File: config.mk
export PLATFORM = asap7
export DESIGN_NAME = ahb_slave_if
export DESIGN_NICKNAME = d
export VERILOG_FILES = /design/src/rtl/ahb_slave_if.sv
export SDC_FILE = /design/constraint.sdc
export NUM_CORES = 1
export LEC_CHECK = 0
export BUFFER_PORTS_ARGS = -buffer_cell BUFx2_ASAP7_75t_R
export CORE_MARGIN = 1
export CORE_UTILIZATION = 45
export CORNER = TC
export DETAILED_ROUTE_END_ITERATION = 10
export PLACE_DENSITY_LB_ADDON = 0.08
export RECOVER_POWER = 25
export SLEW_MARGIN = 20
export SYNTH_ARGS = -nofsm -noshare
export SYNTH_HDL_FRONTEND = slang
export SYNTH_SLANG_ARGS = --single-unit
export TNS_END_PERCENT = 10
File: constraint.sdc
# times in ps, capacitances in fF
create_clock -name hclk -period 222 [get_ports hclk]
set_input_delay 44.4 -clock hclk [delete_from_list [all_inputs] [get_ports hclk]]
set_output_delay 44.4 -clock hclk [all_outputs]
set_load 1 [all_outputs]
File: src/rtl/ahb_slave_if.sv
// AHB slave front-end of the AHB2APB bridge: decodes three APB regions and hands one request at a time to the APB controller.
// Optional SEQ address continuity checking is built when AHB_BURST_CHECK_EN is defined.
module ahb_slave_if #(
    parameter int          ADDR_W      = 32,
    parameter int          DATA_W      = 32,
    parameter logic [31:0] REGION_BASE = 32'h8000_0000,
    parameter logic [31:0] REGION_SIZE = 32'h0400_0000
) (
    input  logic              hclk,
    input  logic              hreset,
    input  logic              hwrite,
    input  logic              hreadyin,
    input  logic [1:0]        htrans,
    input  logic [2:0]        hsize,
    input  logic [ADDR_W-1:0] haddr,
    input  logic [DATA_W-1:0] hwdata,
    output logic              hreadyout,
    output logic [1:0]        hresp,
    output logic [DATA_W-1:0] hrdata,
    output logic              req_valid,
    input  logic              req_ready,
    output logic              req_write,
    output logic [ADDR_W-1:0] req_addr,
    output logic [DATA_W-1:0] req_wdata,
    output logic [2:0]        req_size,
    output logic [2:0]        req_sel,
    input  logic              rsp_valid,
    input  logic [DATA_W-1:0] rsp_rdata
);

    typedef enum logic [2:0] {
        S_IDLE    = 3'd0,
        S_WR_DATA = 3'd1,
        S_WR_REQ  = 3'd2,
        S_RD_REQ  = 3'd3,
        S_RD_WAIT = 3'd4,
        S_ERR1    = 3'd5,
        S_ERR2    = 3'd6
    } state_t;

    localparam logic [ADDR_W-1:0] P_BASE = ADDR_W'(REGION_BASE);
    localparam logic [ADDR_W-1:0] P_SIZE = ADDR_W'(REGION_SIZE);
    localparam logic [ADDR_W-1:0] P_LIM1 = P_BASE + P_SIZE;
    localparam logic [ADDR_W-1:0] P_LIM2 = P_LIM1 + P_SIZE;
    localparam logic [ADDR_W-1:0] P_LIM3 = P_LIM2 + P_SIZE;

    state_t              r_state;
    state_t              w_next;
    logic [DATA_W-1:0]   r_hrdata;
    logic                r_req_write;
    logic [ADDR_W-1:0]   r_req_addr;
    logic [DATA_W-1:0]   r_req_wdata;
    logic [2:0]          r_req_size;
    logic [2:0]          r_req_sel;

    logic                w_active;
    logic                w_accept;
    logic [2:0]          w_sel;
    logic                w_burst_bad;
    logic                w_ok;
    logic                w_hreadyout;
    logic [1:0]          w_hresp;
    logic                w_req_valid;

    assign w_active = (htrans == 2'b10) || (htrans == 2'b11);
    // Only IDLE and ERR2 drive hreadyout high, so only they can take a new address phase.
    assign w_accept = ((r_state == S_IDLE) || (r_state == S_ERR2)) && hreadyin && w_active;

    assign w_sel[0] = (haddr >= P_BASE) && (haddr < P_LIM1);
    assign w_sel[1] = (haddr >= P_LIM1) && (haddr < P_LIM2);
    assign w_sel[2] = (haddr >= P_LIM2) && (haddr < P_LIM3);

`ifdef AHB_BURST_CHECK_EN
    logic [ADDR_W-1:0] r_last_addr;
    logic [2:0]        r_last_size;
    logic              r_last_vld;
    logic [ADDR_W-1:0] w_exp_addr;

    assign w_exp_addr  = r_last_addr + (ADDR_W'(1) << r_last_size);
    assign w_burst_bad = (htrans == 2'b11) && (!r_last_vld || (haddr != w_exp_addr));

    // Any errored address phase breaks the burst chain; a fresh NONSEQ is needed.
    always_ff @(posedge hclk) begin
        if (hreset) begin
            r_last_addr <= '0;
            r_last_size <= '0;
            r_last_vld  <= 1'b0;
        end else if (w_accept) begin
            if (w_ok) begin
                r_last_addr <= haddr;
                r_last_size <= hsize;
                r_last_vld  <= 1'b1;
            end else begin
                r_last_vld  <= 1'b0;
            end
        end
    end
`else
    assign w_burst_bad = 1'b0;
`endif

    assign w_ok = (|w_sel) && !w_burst_bad;

    always_comb begin
        w_next      = r_state;
        w_hreadyout = 1'b0;
        w_hresp     = 2'b00;
        w_req_valid = 1'b0;
        case (r_state)
            S_IDLE: begin
                w_hreadyout = 1'b1;
                if (w_accept)
                    w_next = !w_ok ? S_ERR1 : (hwrite ? S_WR_DATA : S_RD_REQ);
            end
            S_WR_DATA: w_next = S_WR_REQ;
            S_WR_REQ: begin
                w_req_valid = 1'b1;
                if (req_ready) w_next = S_IDLE;
            end
            S_RD_REQ: begin
                w_req_valid = 1'b1;
                if (req_ready) w_next = S_RD_WAIT;
            end
            S_RD_WAIT: begin
                if (rsp_valid) w_next = S_IDLE;
            end
            S_ERR1: begin
                w_hresp = 2'b01;
                w_next  = S_ERR2;
            end
            S_ERR2: begin
                w_hreadyout = 1'b1;
                w_hresp     = 2'b01;
                if (w_accept)
                    w_next = !w_ok ? S_ERR1 : (hwrite ? S_WR_DATA : S_RD_REQ);
                else
                    w_next = S_IDLE;
            end
            default: w_next = S_IDLE;
        endcase
    end

    always_ff @(posedge hclk) begin
        if (hreset) begin
            r_state     <= S_IDLE;
            r_hrdata    <= '0;
            r_req_write <= 1'b0;
            r_req_addr  <= '0;
            r_req_wdata <= '0;
            r_req_size  <= '0;
            r_req_sel   <= '0;
        end else begin
            r_state <= w_next;
            if (w_accept) begin
                r_req_addr  <= haddr;
                r_req_write <= hwrite;
                r_req_size  <= hsize;
                r_req_sel   <= w_sel;
            end
            if (r_state == S_WR_DATA)
                r_req_wdata <= hwdata;
            if ((r_state == S_RD_WAIT) && rsp_valid)
                r_hrdata <= rsp_rdata;
        end
    end

    assign hreadyout = w_hreadyout;
    assign hresp     = w_hresp;
    assign hrdata    = r_hrdata;
    assign req_valid = w_req_valid;
    assign req_write = r_req_write;
    assign req_addr  = r_req_addr;
    assign req_wdata = r_req_wdata;
    assign req_size  = r_req_size;
    assign req_sel   = r_req_sel;

endmodule

==> results_dict.tcl, run 1 <==
set metrics [dict create \
    status "complete, but fails checks" \
    violations "negative setup slack" \
    yosysUniqueCellTypes 26 \
    wirelength_um 1530 \
    area_growth_pct 34.8 \
    fin_crit_ps 275 \
    max_freq_mhz 3640 \
    wire_per_inst_um 1.84 \
    syn_nets 612 \
    clock_path_buffers 2 \
    use_m3 0.162 \
    fillerInstances 754 \
    antennaDiodeCount 0 \
    end_kind "output port" \
    place_ws_ps -20.0 \
    grtUsageTotal 0.0917 \
    ys_seq_elements 106 \
    die_height_um 14.1 \
    clk_latency_ps 66 \
    hold_viol 0 \
    rsz0062_at_grt "true" \
    async_reset_ff_frac 0 \
    finalCoreUtilization 0.620 \
    core_area_um2 142 \
    setup.worst_path.start_class "register" \
    maxCapViolations 0 \
    drtIter0Drc 123 \
    synth.most_common_cell "INVx1" \
    grt_pass1_vias 5045 \
    finalMaxSlewViolations 0 \
    cpPeakStageDelay_ps 67 \
    grt_pass1_wl_um 2320 \
    fin_ws_ps -52.6 \
    drc 0 \
    use_m4 0.0473 \
    synth_top_cell_area_share 0.472 \
    die_area_um2 198 \
    place_congestion 0.576 \
    critical_path_buf_inv_count 2 \
    ios 214 \
    synth_ff_type "DFFHQNx1" \
    cts_root_buf "BUFx4" \
    h-tree-depth 3 \
    cts_buffers 9 \
    cpMaxStageDelayCell "DFFHQNx1" \
    period_share 1.24 \
    clkSinkCount 106 \
    setup_viol 105 \
    grt_max_degree 56 \
    clkSlewWorstSetupHoldPaths_ps 32 \
    drive_above_1_share 0.538 \
    required_ps 178 \
    routed-via-count 5283 \
    p_per_area_nw_per_um2 27400 \
    ys_warn_count 1 \
    max-vdd-ir-drop_uv 8590 \
    timing.hold.ws_ps 3.37 \
    post_drt_via_cell_ratio 6.35 \
    dpl.hpwl_um 1110 \
    critPathArrivalTime_ps 230 \
    first_pass_iters 4 \
    critical_path.top_delay_family "flip-flops" \
    synth_area_per_cell_um2 0.130 \
    synthTopCellsByCount "INVx1 (112), DFFHQNx1 (106), OA211x2 (100)" \
    portBuffers 211 \
    path_cells "BUFx3 > XOR2x2 > AND2x2 > BUFx3" \
    syn_inst 505 \
    die_w_um 14.1 \
    antenna_left 0 \
    relSlewSlack 0.767 \
    synth_top_area_cell "DFFHQNx1" \
    p_leak_nw 86.8 \
    crit_fanout 3 \
    grt_use_m2 0.194 \
    grt-ovfl-total 0 \
    cp_common_cell "BUFx3" \
    hold_class "in -> reg" \
    num_rows 44 \
    syn_area_um2 65.4 \
    cts_tree "done" \
    finalClockSkew_ps 4.19 \
    synth_area_leaders "DFFHQNx1 (47%), OA211x2 (18%), NAND2x1 (9.2%)" \
    top_usage_layer "M2" \
    tightest_slew_ps 74.7 \
    initial_utilization 0.459 \
    num-nets-final 847 \
    critical_path_class "reg -> out" \
    yosysSeqAreaShare 0.472 \
]
## per-layer routing
layer | routed length, um | vias to the layer above
M7 | 0 | -
M6 | 0 | 0
M5 | 115 | 0
M4 | 205 | 117
M3 | 659 | 369
M2 | 552 | 2689
M1 | - | 2108
## state kept, by name, indices dropped and copies added, names as in the netlist
register,flops
req_addr,32
req_write,1
r_state,3
req_wdata,32
req_sel,3
hrdata,32
req_size,3
## logic make-up (layout without fill, tap and decap cells)
logic type,Yosys count,after routing,synth area share
flip-flops,106,106,0.472
AO/OA/AOI/OAI,151,151,0.253
XOR/XNOR,2,2,0.00512
AND/OR/NAND/NOR,91,91,0.126
other,1,1,0.000668
buffers and inverters,154,393,0.143
## stage by stage
| step | setup TNS [ps] | instances | cell area, um^2 | total power [W] |
|---|---|---|---|---|
| finish | -1394 | 832 | 88.2 | 0.00242 |
| global route | -2016 | 832 | 88.2 | 0.00250 |
| CTS | -1141 | 813 | 86.2 | 0.00239 |
| detailed placement | -974 | 785 | 81.7 | 0.00194 |
| global placement | -787 | 785 | 81.7 | 0.00193 |
| floorplan | -8.93 | 505 | 65.5 | 0.00168 |
## power by group
group | switching (W) | internal [W]
clock | 0.000184 | 0.000210
combinational | 0.000482 | 0.000609
sequential | 0.0000908 | 0.000843
## cells in the final DEF (no fill, tap or decap), drive strengths merged
cell and n:
AND2 4, NAND2 70, AO32 1, AND4 1
XOR2 1, DFFHQN 106, XNOR2 1, INV 113
OAI21 1, AOI21 4, OA211 100, OR4 4
TIELO 1, OR5 1, AO21 42, OR2 1
AOI211 3, AND3 5, BUF 280, OR3 5
## final timing paths
kind | depth (start not counted) | end | startpoint | slack, ps
setup / recovery | 4 | hresp[0] | r_state[1] | -53
hold / removal | 2 | req_addr[16] | haddr[16] | 3
setup reg to reg | 8 | r_state[2] | r_state[1] | -41
hold reg to reg | 2 | req_sel[2] | req_sel[2] | 68
## final cells by class
type	count	area [um^2]	share of cell area
inverter	112	4.93	0.0558
clock inverter	1	0.0729	0.000826
timing repair buffer	266	21.8	0.247
tie	1	0.0437	0.000496
tap	88	2.57	0.0291
clock buffer	14	2.32	0.0263
multi-input combinational	244	25.6	0.290
sequential	106	30.9	0.350
## timing repair
item	in CTS	in global routing
cloned	4	1
setup buffers	9	3
hold endpoints to repair	4	15
gates resized for setup	23	11
pin swaps	11	10
endpoints found under the setup margin	104	107
hold buffers	1	15
Note: power is estimated with default switching activity, not from simulation.
==> run 2, diff against run 1 <==
- CORE_UTILIZATION: 45 -> 50
- clock period: 222 -> 270 ps (I/O delays scaled with it)
==> results_dict.tcl, run 2 (synthesized netlist as in run 1, its figures left out) <==
set metrics [dict create \
    status "complete, but fails checks" \
    violations "negative setup slack" \
    cpMaxStageDelayCell "DFFHQNx1" \
    portBuffers 211 \
    finalCoreUtilization 0.641 \
    clkSinkCount 106 \
    tightest_slew_ps 139 \
    cpPeakStageDelay_ps 59 \
    area_growth_pct 26.6 \
    die_height_um 13.4 \
    finalClockSkew_ps 3.26 \
    final_common_cell "BUFx2" \
    layout_common_cells "BUFx2 (212), INVx1 (111), DFFHQNx1 (106), OA211x2 (100), NAND2x1 (69)" \
    hold_class "in -> reg" \
    crit_fanout 7 \
    h-tree-depth 3 \
    critical_path_class "reg -> out" \
    dpl.hpwl_um 1070 \
    rsz0062_at_grt "true" \
    num_rows 42 \
    cts_root_buf "BUFx4" \
    die_area_um2 181 \
    cts_tree "done" \
    cts_buffers 9 \
    finalMaxSlewViolations 0 \
    num-nets-final 812 \
    cp_common_cell "BUFx3" \
    post_drt_via_cell_ratio 6.50 \
    maxCapViolations 0 \
    fin_crit_ps 279 \
    drive_above_1_share 0.501 \
    setup.worst_path.start_class "register" \
    multi_input_area_um2 25.1 \
    core_area_um2 129 \
    place_ws_ps 22.0 \
    clk_latency_ps 65 \
    clkSlewWorstSetupHoldPaths_ps 29 \
    hold_viol 0 \
    wl_m3_um 634 \
    antenna_left 0 \
    fillerInstances 755 \
    dp_cells 770 \
    max-vdd-ir-drop_uv 8030 \
    p_per_area_nw_per_um2 22100 \
    antennaDiodeCount 0 \
    drtIter0Drc 162 \
    wirelength_um 1490 \
    end_kind "output port" \
    max_freq_mhz 3580 \
    grt-ovfl-total 0 \
    grt_max_degree 103 \
    placed_area_um2 80.4 \
    critPathArrivalTime_ps 225 \
    m2_length_um 527 \
    clock_path_buffers 2 \
    routed-via-count 5159 \
    relSlewSlack 0.566 \
    wire_per_inst_um 1.88 \
    fin_ws_ps -9.15 \
    p_leak_nw 77.4 \
    p_total_w 0.00183 \
    initial_utilization 0.506 \
    first_pass_iters 4 \
    drc 0 \
    die_w_um 13.4 \
    required_ps 216 \
    place_congestion 0.559 \
    stdcell_count 794 \
    grt_pass1_wl_um 2300 \
    grt_pass1_vias 4928 \
    period_share 1.03 \
    ios 214 \
    regArea_um2 30.9 \
    setup_viol 2 \
    grtUsageTotal 0.0997 \
    stdcell_area_um2 82.9 \
    wl_m4_um 205 \
    path_cells "BUFx3 > XOR2x2 > AND2x2 > BUFx3" \
]
==> run 2: cell types whose count changed in the layout (fill, tap and decap cells not counted), sizes merged <==
cell  previous run  this run
BUF            280       247
INV            113       112
==> run 2: worst paths after layout <==
path | startpoint | end | slack (ps) | cells after the start
max | r_state[0] | hresp[0] | -9 | 4
min reg2reg | req_sel[2] | req_sel[2] | 67 | 2
min | haddr[3] | req_addr[3] | 15 | 2
max reg2reg | r_state[1] | req_wdata[16] | 5 | 7
==> run 2: final cells by class <==
class	instances	share of cell area
Clock buffer	16	0.0220
Inverter	112	0.0593
Tie cell	1	0.000528
Sequential cell	106	0.373
Tap cell	84	0.0296
Multi-Input combinational cell	244	0.303
Timing Repair Buffer	231	0.212
==> run 2: what timing repair did <==
item / 4_1_cts / 5_1_grt
endpoints found under the setup margin: 3 / 24
hold endpoints to repair: 0 / 1
pin swaps: 1 / 1
resized for setup: 3 / 0
hold buffers: 0 / 1
cloned: 2 / 0
setup buffers: 5 / 1
==> run 2: metal layers <==
layer | track usage | vias to the layer above | part of all wire
M1 | - | 2040 | -
M2 | 0.206 | 2637 | 0.35
M3 | 0.175 | 357 | 0.43
M4 | 0.0575 | 125 | 0.14
M5 | 0.0578 | 0 | 0.082
M6 | 0 | 0 | 0
M7 | 0 | - | 0
==> run 2: metrics by stage <==
step                      TNS [ps]  hold WS [ps]
after floorplan                  0          64.5
after global placement           0          66.2
after detailed placement         0          66.8
after CTS                    -29.0          1.46
after global routing         -37.6          9.45
final                        -12.0          14.8
==> run 2: worst max-delay path: cells and delay by family, from the launching register on <==
| kind | cells | cell delay (ps) |
|---|---|---|
| buf+inv | 2 | 46 |
| simple gates | 1 | 19 |
| flops | 1 | 59 |
| xor+xnor | 1 | 35 |
==> run 2: power by group <==
part	switching (W)	leakage (nW)	total (W)	internal (W)
registers	0.0000705	23.6	0.000763	0.000693
logic	0.000377	51.6	0.000801	0.000425
clock network	0.000145	2.23	0.000264	0.000119
total	0.000592	77.4	0.00183	0.00124
==> run 3, diff against run 2 <==
- SETUP_SLACK_MARGIN: not set -> 10.0
==> results_dict.tcl, run 3 (synthesized netlist as in run 1, its figures left out) <==
set metrics [dict create \
    wire_per_inst_um 1.87 \
    p_int_w 0.00125 \
    cp-startpoint "r_state[1]" \
    grt_pass1_vias 4928 \
    violations "negative setup slack" \
    grt_pass1_wl_um 2300 \
    hold_viol 0 \
    die_height_um 13.4 \
    initial_utilization 0.506 \
    cts_tree "done" \
    die_area_um2 181 \
    h-tree-depth 3 \
    status "complete, but fails checks" \
    p_total_w 0.00184 \
    r2r-start "r_state[1]" \
    rrSetupSlack_ps 5 \
    first_pass_iters 4 \
    hold_class "in -> reg" \
    drtIter0Drc 180 \
    p_switching_w 0.000593 \
    num_rows 42 \
    required_ps 216 \
    routed-via-count 5104 \
    grt-ovfl-total 0 \
    grt_max_degree 103 \
    reg2reg_depth 7 \
    antenna_left 0 \
    ios 214 \
    num-nets-final 812 \
    fin_ws_ps -13.1 \
    area_growth_pct 26.9 \
    die_w_um 13.4 \
    dp_cells 770 \
    fin_crit_ps 283 \
    max-vdd-ir-drop_uv 7950 \
    clkSlewWorstSetupHoldPaths_ps 29 \
    cts_buffers 9 \
    antennaDiodeCount 0 \
    critical_path_class "reg -> out" \
    clock_path_buffers 2 \
    cts_root_buf "BUFx4" \
    rsz0062_at_grt "true" \
    max_freq_mhz 3530 \
    min-delay-start "haddr[3]" \
    stdcell_count 794 \
    maxCapViolations 0 \
    core_area_um2 129 \
    clkSinkCount 106 \
    setup.worst_path.start_class "register" \
    pwr-share-clk 0.143 \
    grtUsageTotal 0.0997 \
    finalClockSkew_ps 3.39 \
    relSlewSlack 0.614 \
    combPwrFrac 0.442 \
    period_share 1.05 \
    tightest_slew_ps 124 \
    setup_viol 2 \
    crit_fanout 4 \
    drive_above_1_share 0.501 \
    clk_latency_ps 65 \
    drc 0 \
    wirelength_um 1480 \
    p_leak_nw 77.8 \
    portBuffers 211 \
    place_congestion 0.559 \
    layout_common_cells "BUFx2 (212), INVx1 (111), DFFHQNx1 (106), OA211x2 (100), NAND2x1 (69)" \
    hold_depth 2 \
    critPathArrivalTime_ps 229 \
    p_per_area_nw_per_um2 22200 \
    dpl.hpwl_um 1070 \
    regToRegEndpoint "req_wdata[16]" \
    place_ws_ps 22.0 \
    post_drt_via_cell_ratio 6.43 \
    worstHoldEndpoint "req_addr[3]" \
    end_kind "output port" \
    seq_power_share 0.415 \
    finalMaxSlewViolations 0 \
    switching_share 0.322 \
    final_common_cell "BUFx2" \
]
run 3: cell count changes in the layout (fill, tap and decap cells not counted):
| cell | delta |
|---|---|
| BUFx12f | +1 |
| BUFx3 | -1 |
run 3: repair_timing:
| action | 4_1_cts | 5_1_grt |
|---|---|---|
| cloned | 2 | 0 |
| hold buffers | 0 | 1 |
| setup endpoints to repair | 3 | 34 |
| resized for setup | 4 | 0 |
| setup buffers | 5 | 0 |
| pin swaps | 1 | 1 |
| endpoints found under the hold margin | 0 | 1 |
run 3: worst max-delay path by stage:
stage / to / slack, ps / depth (start not counted)
2_1_floorplan: hrdata[10] / 47 / 7
3_3_place_gp: req_wdata[27] / 24 / 6
3_5_place_dp: req_wdata[14] / 22 / 6
4_1_cts: hresp[0] / -17 / 4
5_1_grt: hresp[0] / -24 / 4
6_report: hresp[0] / -13 / 4
run 3: power by group through the flow:
stage,clock network [W],logic [W],registers [W]
global route,0.000282,0.000856,0.000772
CTS,0.000267,0.000817,0.000765
finish,0.000264,0.000813,0.000764
global placement,0,0.000758,0.000788
detailed placement,0,0.000765,0.000790
floorplan,0,0.000605,0.000778
run 3: routing by layer:
| metal | part of all wire | wire length (um) | up-vias | GRT usage |
|---|---|---|---|---|
| M3 | 0.42 | 626 | 345 | 0.175 |
| M4 | 0.14 | 209 | 125 | 0.0575 |
| M2 | 0.35 | 525 | 2594 | 0.206 |
| M5 | 0.082 | 122 | 0 | 0.0578 |
| M7 | 0 | 0 | - | 0 |
| M1 | - | - | 2040 | - |
| M6 | 0 | 0 | 0 | 0 |
run 3: final cells by class:
class / count / area, um^2
fill: 756 / 46.2
sequential: 106 / 30.9
multi-input combinational: 244 / 25.1
timing repair buffer: 231 / 17.8
inverter: 112 / 4.91
tap: 84 / 2.45
clock buffer: 16 / 1.82
tie: 1 / 0.0437
run 3: through the flow:
step	hold slack (ps)	utilization	instance area, um^2	TNS, ps
floorplan	64.5	-	65.4	0
global placement	66.2	0.622	80.4	0
detailed placement	66.8	0.622	80.4	0
CTS	1.46	0.642	83.0	-29.0
global route	9.45	0.643	83.0	-52.0
finish	14.9	0.643	83.0	-22.1
run 3: critical path: stages, from the launching register on:
cell and delay, ps:
DFFHQNx1 66, BUFx3 30, XOR2x2 33, AND2x2 19, BUFx3 16
